===== config.mk =====
export PLATFORM = ihp-sg13g2
export DESIGN_NAME = fifo_pop_engine
export DESIGN_NICKNAME = d
export VERILOG_FILES = /design/src/rtl/global_pkg.sv /design/src/rtl/fifo_pkg.sv /design/src/rtl/fifo_out_buf.sv /design/src/rtl/fifo_pop_engine.sv
export SDC_FILE = /design/constraint.sdc
export NUM_CORES = 1
export LEC_CHECK = 0
export BUFFER_PORTS_ARGS = -buffer_cell sg13g2_buf_4
export CORE_MARGIN = 20
export CORE_UTILIZATION = 57
export DETAILED_ROUTE_END_ITERATION = 6
export PLACE_DENSITY = 0.86
export SLEW_MARGIN = 30
export SYNTH_ARGS = -nofsm -noshare
export SYNTH_HDL_FRONTEND = slang
export SYNTH_SLANG_ARGS = --single-unit

===== constraint.sdc =====
create_clock -name clk -period 1.63 [get_ports clk]
set_input_delay 0.326 -clock clk [delete_from_list [all_inputs] [get_ports clk]]
set_output_delay 0.326 -clock clk [all_outputs]
set_load 0.05 [all_outputs]

===== src/rtl/global_pkg.sv =====
// Project-wide sizing shared by the FIFO memory vector and its controllers.
package global_pkg;
  localparam int VECTOR_SIZE = 8;
  localparam int DATA_W      = 8;
endpackage


===== src/rtl/fifo_pkg.sv =====
// Types and derived widths for the FIFO read/write controllers.
package fifo_pkg;
  import global_pkg::*;

  localparam int DEPTH     = VECTOR_SIZE;
  localparam int ADDR_W    = $clog2(VECTOR_SIZE);
  localparam int BUF_DEPTH = 2;

  // Extra MSB is the wrap bit that lets the push side tell full from empty.
  typedef logic [ADDR_W:0]   ptr_t;
  typedef logic [ADDR_W-1:0] address_t;
  typedef logic [DATA_W-1:0] data_t;
  typedef logic [1:0]        cnt_t;
endpackage


===== src/rtl/fifo_out_buf.sv =====
// Two-entry output buffer; the head register drives the consumer data directly.
module fifo_out_buf
  import fifo_pkg::*;
(
  input  logic  clk,
  input  logic  rst,
  input  logic  clear,
  input  logic  wr_en,
  input  data_t wr_data,
  input  logic  rd_fire,
  output data_t head,
  output cnt_t  cnt
);

  data_t head_reg;
  data_t tail_reg;
  cnt_t  cnt_reg;

  always_ff @(posedge clk) begin
    if (rst) begin
      head_reg <= '0;
      tail_reg <= '0;
      cnt_reg  <= '0;
    end else if (clear) begin
      cnt_reg <= '0;
    end else begin
      case ({wr_en, rd_fire})
        2'b10: begin
          if (cnt_reg == 2'd0) head_reg <= wr_data;
          else                 tail_reg <= wr_data;
          cnt_reg <= cnt_reg + 2'd1;
        end
        2'b01: begin
          head_reg <= tail_reg;
          cnt_reg  <= cnt_reg - 2'd1;
        end
        2'b11: begin
          // Capture and fire together: count holds, the queue shifts by one.
          if (cnt_reg == 2'd2) begin
            head_reg <= tail_reg;
            tail_reg <= wr_data;
          end else begin
            head_reg <= wr_data;
          end
        end
        default: ;
      endcase
    end
  end

  assign head = head_reg;
  assign cnt  = cnt_reg;

endmodule


===== src/rtl/fifo_pop_engine.sv =====
// Read-side FIFO controller: pop pointer, read issue, latency absorption and
// a valid/ready consumer port.
module fifo_pop_engine
  import fifo_pkg::*;
(
  input  logic     clk,
  input  logic     rst,
  input  logic     flush,
  input  ptr_t     wr_ptr,
  input  data_t    ram_data,
  output logic     rd_en,
  output address_t count_pop,
  output ptr_t     rd_ptr,
  output logic     empty,
  output ptr_t     level,
  output logic     pop_valid,
  input  logic     pop_ready,
  output data_t    pop_data
);

  ptr_t       rd_ptr_reg;
  logic       inflight_reg;
  cnt_t       buf_cnt;
  logic       fire;
  logic [2:0] occupancy;

  assign fire      = pop_valid & pop_ready;
  assign empty     = (rd_ptr_reg == wr_ptr);
  assign level     = wr_ptr - rd_ptr_reg;
  assign count_pop = rd_ptr_reg[ADDR_W-1:0];
  assign rd_ptr    = rd_ptr_reg;

  // Words already owed to the buffer after this edge; at most two may be outstanding.
  assign occupancy = {1'b0, buf_cnt} + {2'b00, inflight_reg} - {2'b00, fire};
  assign rd_en     = !rst & !empty & !flush & (occupancy < 3'd2);

  always_ff @(posedge clk) begin
    if (rst) begin
      rd_ptr_reg   <= '0;
      inflight_reg <= 1'b0;
    end else if (flush) begin
      rd_ptr_reg   <= wr_ptr;
      inflight_reg <= 1'b0;
    end else begin
      inflight_reg <= rd_en;
      if (rd_en) rd_ptr_reg <= rd_ptr_reg + ptr_t'(1);
    end
  end

  fifo_out_buf u_out_buf (
    .clk     (clk),
    .rst     (rst),
    .clear   (flush),
    .wr_en   (inflight_reg),
    .wr_data (ram_data),
    .rd_fire (fire),
    .head    (pop_data),
    .cnt     (buf_cnt)
  );

  assign pop_valid = (buf_cnt != 2'd0);

endmodule

Word level (Yosys, flattened, before mapping)

Index checks and enable logic that the tools add are counted.

Add/subtract/negate cells: 6
$lt $le $gt $ge: 1
Eq/ne operators: 8
Multiplexer cells: 9
Bitwise gates (word level): 5
Reduce and logical (&&, ||, !) cells: 12

Operators with widths:

| cell                | count |
|---|---|
| $mux 8              | 4 |
| $pmux 8 s3          | 1 |
| $pmux 8 s2          | 1 |
| $mux 4              | 2 |
| $reduce_bool 2->1   | 4 |
| $eq 2x2->1 const B  | 3 |
| $add 4x1->4 const B | 1 |
| $and 1x1->1         | 4 |
| $eq 4x4->1          | 1 |
| $ne 2x1->1 const B  | 2 |
| $pmux 2 s2          | 1 |
| $reduce_and 4->1    | 1 |
| $sub 4x4->4         | 1 |
| $add 2x1->3         | 1 |
| $logic_not 1->1     | 3 |
| $lt 3x2->1 const B  | 1 |
| $reduce_and 3->1    | 1 |
| $reduce_bool 3->1   | 1 |
| $sub 3x1->3         | 1 |
| $add 2x1->2 const B | 1 |
| $eq 2x1->1 const B  | 1 |
| $logic_not 2->1     | 1 |
| $ne 2x2->1 const B  | 1 |
| $reduce_or 2->1     | 1 |
| 2 further kinds     | 2 |

Flip-flop bits (word level): 23
Output and inout port bits: 22
Word-level logic and storage cells: 46

Longest topological paths before layout

Gate-level depths: netlist (run 1).

Depth in word-level cells: 7
Gate-level depth with buffers: 6
Mapped depth without buffers: 5

Modules after synthesis

A second synthesis (run 1) with hierarchy kept.

Cell total of the unflattened synthesis: 154
Area, all modules: 2508.9 µm²

By module, submodules not included:

| module          | instances | cells an instance | area an instance (µm²) | sequential area each (µm²) |
|---|---|---|---|---|
| fifo_out_buf    | 1         | 92                | 1687.1                 | 881.8 |
| fifo_pop_engine | 1         | 62                | 821.9                  | 244.9 |

Worst setup path before layout (run 1)

No wires, ideal clock.

Path kind: reg2out
From: register rd_ptr_reg[0] (netlist: rd_ptr[0])
To: output rd_en
Data arrival time: 1.720 ns
Data required time: 1.304 ns
Setup slack: -0.416 ns
Cell stages (with the launch flop): 5
Path buffers: 0
Path through: dfrbpq_1 > xor2_1 > nor4_2 > nor3_2 > and3_1

Word-level cells in the longest chain between the ends: 5

Ends and longest elaborated chain:

| what                      | RTL line              | RTL |
|---|---|---|
| start, declared           | fifo_pop_engine.sv:21 | `ptr_t rd_ptr_reg;` |
| start signal, assigned    | fifo_pop_engine.sv:42 | `rd_ptr_reg <= wr_ptr;` |
| start signal, assigned    | fifo_pop_engine.sv:46 | `if (rd_en) rd_ptr_reg <= rd_ptr_reg + ptr_t'(1);` |
| $eq 4x4->1                | fifo_pop_engine.sv:28 | `assign empty = (rd_ptr_reg == wr_ptr);` |
| named net empty           | fifo_pop_engine.sv:14 | `output logic empty,` |
| $logic_not 1->1           | fifo_pop_engine.sv:35 | `assign rd_en = !rst & !empty & !flush & (occupancy < 3'd2);` |
| $and 1x1->1 (3 in series) | fifo_pop_engine.sv:35 |  |
| end, declared             | fifo_pop_engine.sv:11 | `output logic rd_en,` |

The timed path passes the listed nets, and every way through them passes these cells.

Worst setup path after layout (run 1)

From: register rd_ptr_reg[2] (netlist: rd_ptr[2])
To: output rd_en

Word-level cells in the longest chain between the ends: 5

Ends and longest elaborated chain:

| what                      | RTL line |
|---|---|
| $eq 4x4->1                | fifo_pop_engine.sv:28 |
| $logic_not 1->1           | fifo_pop_engine.sv:35 |
| $and 1x1->1 (3 in series) | fifo_pop_engine.sv:35 |

Every way passes these cells.

==> qor.yml, run 1 <==
finish:
  drive_gt1_frac: 0.2341
  syn2layout_area_growth_pct: 30.81
  nNetsFinal: 220
  layout.cells.non_filler: 205
  n_antenna_cell: 0
clock_network:
  ctsHoldBuffers: 0
  cts-root-buf: "buf_2"
  cts_max_level: 2
  clkSlewWorstSetupHoldPaths_ns: 0.07
  clock_latency_ns: 0.21
  cts.path.max_buffers: 2
  cts_made_buffers: 5
  clock_sinks: 23
  cts_tree: "built"
synthesis:
  yosysWarnings: 1
  yosysTopAreaCell: "dfrbpq_1"
  syn_inst: 141
  synth_top_flop_cell: "dfrbpq_1"
  synth_cell_type_count: 25
  synth_area_sq_um: 2397
  yosysMostFrequentCell: "dfrbpq_1"
  ys_seq_elements: 23
  avgSynthCellArea_sq_um: 17.00
  seq_area_frac_synth: 0.4701
  synth_commonest_cells: "dfrbpq_1 (23), mux2_1 (17), a21oi_1 (16)"
  netlist_top_cells_area: "dfrbpq_1 (47%), mux2_1 (13%), a21oi_1 (6.1%)"
  yosys.area.top_type_share: 0.4701
detailed_routing:
  first_pass_iters: 4
  post_drt_via_cell_ratio: 5.541
  antenna_left: 0
  dr_total_vias: 1136
  dr_wl_metal4_microns: 139
  drtIter0Drc: 61
  drt-wirelength-per-cell_microns: 23.52
  wl_metal3_microns: 1936
  wl_metal2_microns: 2745
  drc_errors: 0
  wirelength_microns: 4821
placement:
  port_buffers: 37
  gp_congestion: 0.4734
  dp_hpwl_microns: 3967
  place_inst: 197
setup_path:
  crit_chain: "xor2_1, nor4_2, nor3_2, and3_2, buf_4"
  cp_slowest_cell: "dfrbpq_1"
  crit_path_max_fanout: 7
  critPathLaunchType: "flop"
  path_class: "reg2out"
  cp-end-kind: "output port"
  crit_required_ns: 1.30
  cpPeakStageDelay_ns: 0.28
  cp_data_arrival_time_ns: 1.22
sta:
  skew_ns: 0.008568
  report.final.slew_viol_count: 0
  finalSetupViolations: 0
  hold_viol: 0
  period_share: 0.9513
  rsz0062_at_grt: "false"
  relSlewSlack: 0.8972
  worst_slew_pin_slew_ns: 0.2576
  setup_tns_ns: 0
  drv_fanout: 0
  fin_crit_ns: 1.551
  clock.fmax_ghz: 0.6449
global_routing:
  grt.total_usage: 0.06330
  grt_max_degree: 9
  grt_pass1_wl_microns: 7480
  grt_pass1_vias: 1153
  overflow: 0
  antenna_found_initial: 0
power:
  p_sw_frac: 0.2370
  p_per_area_nw_per_um2: 405.2
  p_clk_frac: 0.158
  combPwrFrac: 0.211
  power.switching_mw: 0.3012
  internal-power_mw: 0.9693
  seq_power_share: 0.631
  p_leak_nw: 69.99
  peakVddDrop_mv: 2.167
flow_run:
  cap_violations: 0
outcome:
  status: "complete, no violations"
floorplanning:
  floorplan.initialDensity: 0.6161
  design.core.area_sq_um: 3890
  die-area_sq_um: 10990
  nWellTaps: 0
  row_count: 16
  fp.dieW_microns: 104.8
  chipHeight_microns: 104.8
  ioPinCount: 38
worst_hold_path:
  hp-class: "in2reg"
## worst max-delay path, delay by kind of cell, from the launching register on
kind	cells	cell delay, ns
flops	1	0.28
buf+inv	1	0.13
simple gates	3	0.40
xor+xnor	1	0.20
## metrics by stage
stage	setup slack (ns)	util	power, mW	hold slack, ns	area (sq um)
2_1_floorplan	-0.1708	-	0.9800	0.3667	2558
3_3_place_gp	0.2432	0.7887	1.077	0.2842	3068
3_5_place_dp	0.1915	0.7887	1.085	0.2920	3068
4_1_cts	0.02298	0.8055	1.276	0.2449	3133
5_1_grt	0.006122	0.8060	1.311	0.2287	3135
6_report	0.07932	0.8060	1.270	0.2489	3135
## metal layers
layer   vias to the layer above  track usage  share of wire
Metal3                       26      0.08936           0.40
Metal5                        -            0              0
Metal4                        0     0.001808          0.029
Metal1                      601            -              -
Metal2                      509       0.1740           0.57
## power by group through the flow
stage,Combinational (mW),Sequential (mW),Clock [mW]
after floorplan,0.136,0.844,0
after global placement,0.263,0.815,0
after detailed placement,0.269,0.816,0
after CTS,0.270,0.801,0.206
after global routing,0.285,0.802,0.224
final,0.268,0.802,0.201
## timing repair
action | 4_1_cts | 5_1_grt
setup buffers | 0 | 0
endpoints found under the setup margin | 0 | 1
gates resized for setup | 0 | 1
## kinds of logic (layout without fill, tap and decap cells)
logic type	count (synthesis)	after routing	synth area share
AOI/OAI and AO/OA	21	21	0.08100
xor gates and xnor gates	12	12	0.07267
buffers and inverters	16	58	0.04618
DFF	23	23	0.4701
muxes	17	17	0.1287
other	1	23	0.003028
and+or+nand+nor	51	51	0.1983
## cells in the final DEF, fill, tap and decap left out, types with 2 or more instances in the layout
cell type	count
nand3_1	2
and2_1	8
o21ai_1	4
inv_1	7
xnor2_1	6
tiehi	23
nor2b_1	2
buf_1	9
buf_2	5
nor3_1	9
nor4_1	5
dfrbpq_1	21
buf_4	37
mux2_1	17
dfrbpq_2	2
a21oi_1	16
nand2b_1	3
xor2_1	6
nand2_1	3
nor2_1	12
## cell type report
type | instances | area [sq um]
Timing Repair Buffer | 44 | 587.9
Clock buffer | 7 | 59.88
Multi-Input combinational cell | 101 | 1152
Tie cell | 23 | 166.9
Sequential cell | 23 | 1130
Inverter | 6 | 32.66
Fill cell | 154 | 754.8
Clock inverter | 1 | 5.443
## worst paths after layout
path | start | end | slack [ns] | depth (start not counted)
setup reg to reg | rd_ptr[2]$_SDFFE_PP0P_ | rd_ptr[3]$_SDFFE_PP0P_ | 0.45 | 5
hold reg to reg | u_out_buf.head[6]$_SDFFE_PP0P_ | u_out_buf.head[6]$_SDFFE_PP0P_ | 0.31 | 2
setup / recovery | rd_ptr[2]$_SDFFE_PP0P_ | rd_en | 0.08 | 5
hold / removal | flush | u_out_buf.cnt[0]$_SDFFE_PP0P_ | 0.25 | 2
Power figures use the tool's default switching activity.
==> run 2, diff against run 1 <==
MAX_ROUTING_LAYER = Metal4   (was not set)
==> run 2 against run 1 <==
  * Die area unchanged
  * Sequential power about the same
  * Via count is 0.88% lower
  * Critical path depth is the same
  * Final area unchanged
  * Routed wire length is 0.25% lower
  * Largest cell class unchanged
  * Largest power group unchanged
==> qor.yml, run 2 (synthesized netlist as in run 1, its figures left out) <==
setup_path:
  crit_required_ns: 1.30  # about the same
  cp-end-kind: "output port"  # unchanged
  path_buf_inv: 1  # unchanged
  path_delay_family: "simple AND/OR/NAND/NOR gates"  # unchanged
  crit_path_max_fanout: 7  # unchanged
  critPathLaunchType: "flop"  # unchanged
  path_class: "reg2out"  # unchanged
  r2r_start: "rd_ptr[2]$_SDFFE_PP0P_"  # unchanged
  cp_data_arrival_time_ns: 1.22  # about the same
  cp_slowest_cell: "dfrbpq_1"  # unchanged
  cpPeakStageDelay_ns: 0.28  # about the same
  setup.worst_path.start: "rd_ptr[2]$_SDFFE_PP0P_"  # unchanged
  crit_chain: "xor2_1, nor4_2, nor3_2, and3_2, buf_4"  # unchanged
global_routing:
  grt_max_degree: 9  # unchanged
  overflow: 0  # unchanged
  antenna_found_initial: 0  # unchanged
  grt_pass1_vias: 1174  # was 1153
  grt.total_usage: 0.08848  # was 0.06330
  grt_pass1_wl_microns: 7488  # was 7480 microns
outcome:
  status: "complete, no violations"  # unchanged
sta:
  skew_ns: 0.01053  # was 0.008568 ns
  rsz0062_at_grt: "false"  # unchanged
  period_share: 0.9498  # was 0.9513
  drv_fanout: 0  # unchanged
  clock.fmax_ghz: 0.6459  # was 0.6449 GHz
  relSlewSlack: 0.8991  # was 0.8972
  hold_viol: 0  # unchanged
  finalSetupViolations: 0  # unchanged
  setup_tns_ns: 0  # unchanged
  worst_slew_pin_slew_ns: 0.2529  # was 0.2576 ns
  report.final.slew_viol_count: 0  # unchanged
  worst_slack_ns: 0.08175  # was 0.07932 ns
  fin_crit_ns: 1.548  # was 1.551 ns
clock_network:
  ctsResizeCount: 0  # unchanged
  ctsHoldBuffers: 0  # unchanged
  clock_sinks: 23  # unchanged
  clkSlewWorstSetupHoldPaths_ns: 0.07  # about the same
  clock_latency_ns: 0.21  # about the same
  cts.path.max_buffers: 2  # unchanged
  cts_max_level: 2  # unchanged
  cts_made_buffers: 5  # unchanged
  cts-root-buf: "buf_2"  # unchanged
  post-cts-setup-buffer-count: 0  # unchanged
  cts_tree: "built"  # unchanged
placement:
  place_inst: 197  # unchanged
  dp_hpwl_microns: 3967  # unchanged
  dp_slack_ns: 0.1915  # unchanged
  port_buffers: 37  # unchanged
  gp_congestion: 0.5823  # was 0.4734
detailed_routing:
  first_pass_iters: 4  # unchanged
  drtIter0Drc: 60  # was 61
  dr_total_vias: 1126  # was 1136
  antenna_left: 0  # unchanged
  drt-wirelength-per-cell_microns: 23.46  # was 23.52 microns
  post_drt_via_cell_ratio: 5.493  # was 5.541
  drc_errors: 0  # unchanged
  wirelength_microns: 4809  # was 4821 microns
finish:
  layout.cells.non_filler: 205  # unchanged
  final_common_cell: "buf_4"  # unchanged
  drive_gt1_frac: 0.2341  # unchanged
  n_antenna_cell: 0  # unchanged
  mostFrequentLayoutCells: "buf_4 (37), tiehi (23), dfrbpq_1 (21)"  # unchanged
  nNetsFinal: 220  # unchanged
  syn2layout_area_growth_pct: 30.81  # unchanged
  fillCellCount: 154  # unchanged
floorplanning:
  fp.dieW_microns: 104.8  # unchanged
  floorplan.initialDensity: 0.6161  # unchanged
  die-area_sq_um: 10990  # unchanged
  nWellTaps: 0  # unchanged
  row_count: 16  # unchanged
  ioPinCount: 38  # unchanged
  design.core.area_sq_um: 3890  # unchanged
  chipHeight_microns: 104.8  # unchanged
power:
  peakVddDrop_mv: 2.156  # was 2.167 mV
  p_clk_frac: 0.158  # about the same
  p_sw_frac: 0.2371  # was 0.2370
  combPwrFrac: 0.211  # about the same
  internal-power_mw: 0.9693  # about the same
  seq_power_share: 0.631  # about the same
  power.switching_mw: 0.3012  # about the same
  p_total_mw: 1.271  # was 1.270 mW
  p_leak_nw: 69.99  # unchanged
  p_per_area_nw_per_um2: 405.2  # about the same
worst_hold_path:
  hp-class: "in2reg"  # unchanged
  hold_start: "flush"  # unchanged
flow_run:
  cap_violations: 0  # unchanged
run 2: power by group through the flow:
stage                     clock (mW)  sequential [mW]  combinational [mW]
after floorplan                    0            0.844               0.136
after detailed placement           0            0.816               0.269
after global placement             0            0.815               0.263
after global routing           0.225            0.802               0.285
final                          0.201            0.802               0.268
after CTS                      0.206            0.801               0.270
run 2: routing by layer:
metal,vias up,track usage,wire (microns)
Metal1,601,-,-
Metal2,490,0.1722,2673
Metal3,35,0.09036,1940
Metal4,0,0.002259,195
Metal5,-,-,0
run 2: path summary, 6_finish.rpt:
kind | endpoint | slack, ns | cells after the start
setup / recovery | rd_en | 0.08 | 5
hold / removal | u_out_buf.cnt[0]$_SDFFE_PP0P_ | 0.25 | 2
setup reg to reg | rd_ptr[3]$_SDFFE_PP0P_ | 0.44 | 5
hold reg to reg | u_out_buf.head[6]$_SDFFE_PP0P_ | 0.31 | 2
run 2: per-stage QoR:
step | hold slack [ns] | cell area [sq um] | utilization
after global routing | 0.2287 | 3135 | 0.8060
after CTS | 0.2449 | 3133 | 0.8055
after floorplan | 0.3667 | 2558 | -
final | 0.2474 | 3135 | 0.8060
after global placement | 0.2842 | 3068 | 0.7887
after detailed placement | 0.2920 | 3068 | 0.7887
run 2: layout make-up:
class | instances | area [sq um] | area share
Multi-Input combinational cell | 101 | 1152 | 0.3675
Tie cell | 23 | 166.9 | 0.05324
Timing Repair Buffer | 44 | 587.9 | 0.1875
Clock inverter | 1 | 5.443 | 0.001736
Inverter | 6 | 32.66 | 0.01042
Sequential cell | 23 | 1130 | 0.3605
Clock buffer | 7 | 59.88 | 0.01910
run 2: worst reg2reg max path, delay by kind of cell, from the launching register on:
| family | cells | stage delay [ns] |
|---|---|---|
| compound gates | 1 | 0.09 |
| xor+xnor | 2 | 0.35 |
| flops | 1 | 0.28 |
| simple gates | 2 | 0.35 |
==> run 3, diff against run 2 <==
CORE_UTILIZATION = 53   (was 57)
PLACE_DENSITY = 0.81   (was 0.86)
RECOVER_POWER = 100   (was not set)
clock period = 1.72 ns   (was 1.63 ns; I/O delays follow)
==> run 3 against run 2 <==
  * Sequential share of layout area grew 1.7 points
  * Clock-buffer cell count is the same
  * Clock skew shrank 0.0037 ns
  * Non-clock buffer count is the same
  * Largest power group unchanged
==> qor.yml, run 3 (synthesized netlist as in run 1, its figures left out) <==
outcome:
  status: "complete, no violations"  # unchanged
placement:
  postPlaceCellArea_sq_um: 3068  # unchanged
  dp_hpwl_microns: 3636  # was 3967 microns
  place_inst: 197  # unchanged
  dp_slack_ns: 0.2327  # was 0.1915 ns
  gp_congestion: 0.5894  # was 0.5823
  port_buffers: 37  # unchanged
setup_path:
  crit_path_max_fanout: 8  # was 7
  cp_slowest_cell: "dfrbpq_1"  # unchanged
  r2r_start: "rd_ptr[1]$_SDFFE_PP0P_"  # was rd_ptr[2]$_SDFFE_PP0P_
  path_class: "reg2out"  # unchanged
  cp-end-kind: "output port"  # unchanged
  crit_chain: "xor2_1, nor4_2, nor3_2, and3_2, buf_4"  # unchanged
  cpPeakStageDelay_ns: 0.29  # was 0.28 ns
  path_delay_family: "simple AND/OR/NAND/NOR gates"  # unchanged
  crit_required_ns: 1.38  # was 1.30 ns
  path_buf_inv: 1  # unchanged
  cp_data_arrival_time_ns: 1.26  # was 1.22 ns
  critPathLaunchType: "flop"  # unchanged
  reg2reg_slack_ns: 0.45  # was 0.44 ns
  setup.worst_path.start: "rd_ptr[1]$_SDFFE_PP0P_"  # was rd_ptr[2]$_SDFFE_PP0P_
  r2r_cells: 5  # unchanged
  worstSetupPathDepth: 5  # unchanged
sta:
  finalSetupViolations: 0  # unchanged
  report.final.slew_viol_count: 0  # unchanged
  skew_ns: 0.006844  # was 0.01053 ns
  worst_slew_pin_slew_ns: 0.2867  # was 0.2529 ns
  hold_viol: 0  # unchanged
  rsz0062_at_grt: "false"  # unchanged
  worst_slack_ns: 0.1113  # was 0.08175 ns
  period_share: 0.9353
  fin_crit_ns: 1.609
  clock.fmax_ghz: 0.6216
  drv_fanout: 0  # unchanged
  relSlewSlack: 0.8857  # was 0.8991
power:
  p_leak_nw: 96.10  # was 69.99 nW
  p_clk_frac: 0.164  # was 0.158
  p_per_area_nw_per_um2: 392.7  # was 405.2 nW/um^2
  peakVddDrop_mv: 2.533  # was 2.156 mV
  combPwrFrac: 0.190  # was 0.211
  p_sw_frac: 0.2416  # was 0.2371
  seq_power_share: 0.645  # was 0.631
  internal-power_mw: 0.8894  # was 0.9693 mW
  power.switching_mw: 0.2833  # was 0.3012 mW
finish:
  drive_gt1_frac: 0.1268  # was 0.2341
  area.sequential_sq_um: 1127  # was 1130 sq um
  syn2layout_area_growth_pct: 24.60  # was 30.81%
  fin_area_sq_um: 2987  # was 3135 sq um
  final_common_cell: "buf_1"  # was buf_4
  n_antenna_cell: 0  # unchanged
  layout.cells.non_filler: 205  # unchanged
  mostFrequentLayoutCells: "buf_1 (29), dfrbpq_1 (23), tiehi (23)"  # was buf_4 (37), tiehi (23), dfrbpq_1 (21)
  fillCellCount: 212  # was 154
  nNetsFinal: 220  # unchanged
  multi_input_area_sq_um: 1152  # unchanged
clock_network:
  post-cts-setup-buffer-count: 0  # unchanged
  clock_sinks: 23  # unchanged
  cts.path.max_buffers: 2  # unchanged
  cts_tree: "built"  # unchanged
  ctsHoldBuffers: 0  # unchanged
  cts_made_buffers: 5  # unchanged
  clkSlewWorstSetupHoldPaths_ns: 0.07  # about the same
  cts_max_level: 2  # unchanged
  cts-root-buf: "buf_2"  # unchanged
  clock_latency_ns: 0.21  # about the same
worst_hold_path:
  hp-class: "in2reg"  # unchanged
  hold_start: "flush"  # unchanged
  min_path_cells: 2  # unchanged
detailed_routing:
  drc_errors: 0  # unchanged
  dr_total_vias: 1136  # was 1126
  wl_metal2_microns: 2636  # was 2673 microns
  wl_metal3_microns: 1844  # was 1940 microns
  drtIter0Drc: 69  # was 60
  post_drt_via_cell_ratio: 5.541  # was 5.493
  antenna_left: 0  # unchanged
  first_pass_iters: 4  # unchanged
  drt-wirelength-per-cell_microns: 22.40  # was 23.46 microns
  dr_wl_metal4_microns: 111  # was 195 microns
  wirelength_microns: 4592  # was 4809 microns
floorplanning:
  floorplan.initialDensity: 0.5590  # was 0.6161
  design.core.area_sq_um: 4287  # was 3890 sq um
  chipHeight_microns: 107.3  # was 104.8 microns
  fp.dieW_microns: 107.3  # was 104.8 microns
  row_count: 17  # was 16
  die-area_sq_um: 11500  # was 10990 sq um
  ioPinCount: 38  # unchanged
  nWellTaps: 0  # unchanged
global_routing:
  antenna_found_initial: 0  # unchanged
  grt_pass1_wl_microns: 7156  # was 7488 microns
  grt_pass1_vias: 1190  # was 1174
  overflow: 0  # unchanged
  grt_max_degree: 9  # unchanged
  grt.total_usage: 0.08200  # was 0.08848
flow_run:
  cap_violations: 0  # unchanged
-- run 3: cell count changes in the layout (fill, tap and decap cells not counted) --
cell,previous run,this run
buf_1,9,29
dfrbpq_1,21,23
buf_4,37,17
dfrbpq_2,2,0
-- run 3: worst reg2reg max path: stages (launching register included) --
cell	delay, ns
dfrbpq_1	0.29
xor2_1	0.23
nor4_2	0.11
nor4_1	0.29
xnor2_1	0.15
a21oi_1	0.08
-- run 3: worst paths after layout --
| check | end |
|---|---|
| hold / removal | u_out_buf.cnt[0]$_SDFFE_PP0P_ |
| setup / recovery | rd_en |
| hold reg to reg | u_out_buf.head[6]$_SDFFE_PP0P_ |
| setup reg to reg | rd_ptr[3]$_SDFFE_PP0P_ |
-- run 3: what timing repair did --
action,4_1_cts,5_1_grt
gates resized for setup,0,0
setup endpoints to repair,0,1
hold endpoints to repair,0,0
-- run 3: power groups by stage --
stage          clock (mW)  sequential [mW]  combinational (mW)
3_3_place_gp            0            0.772               0.249
5_1_grt             0.218            0.757               0.240
6_report            0.192            0.757               0.223
2_1_floorplan           0            0.800               0.129
3_5_place_dp            0            0.774               0.253
4_1_cts             0.194            0.759               0.254
-- run 3: stage by stage --
stage	utilization	hold WS, ns	setup TNS [ns]	total power, mW
finish	0.6966	0.2687	0	1.173
global route	0.6966	0.2471	0	1.214
CTS	0.7309	0.2718	0	1.206
detailed placement	0.7156	0.2904	0	1.026
global placement	0.7156	0.2852	0	1.021
floorplan	-	0.3667	-0.09945	0.9287
-- run 3: area by class of cell --
class | count | share of cell area
Clock buffer | 7 | 0.02005
Sequential cell | 23 | 0.3773
Timing Repair Buffer | 44 | 0.1482
Inverter | 6 | 0.01094
Clock inverter | 1 | 0.001823
Tie cell | 23 | 0.05589
Multi-Input combinational cell | 101 | 0.3858
-- run 3: layer usage --
layer | share of wire | up-vias | GRT usage
Metal2 | 0.57 | 506 | 0.1645
Metal4 | 0.024 | 0 | 0
Metal1 | - | 599 | -
Metal3 | 0.40 | 31 | 0.08163
Metal5 | 0 | - | -
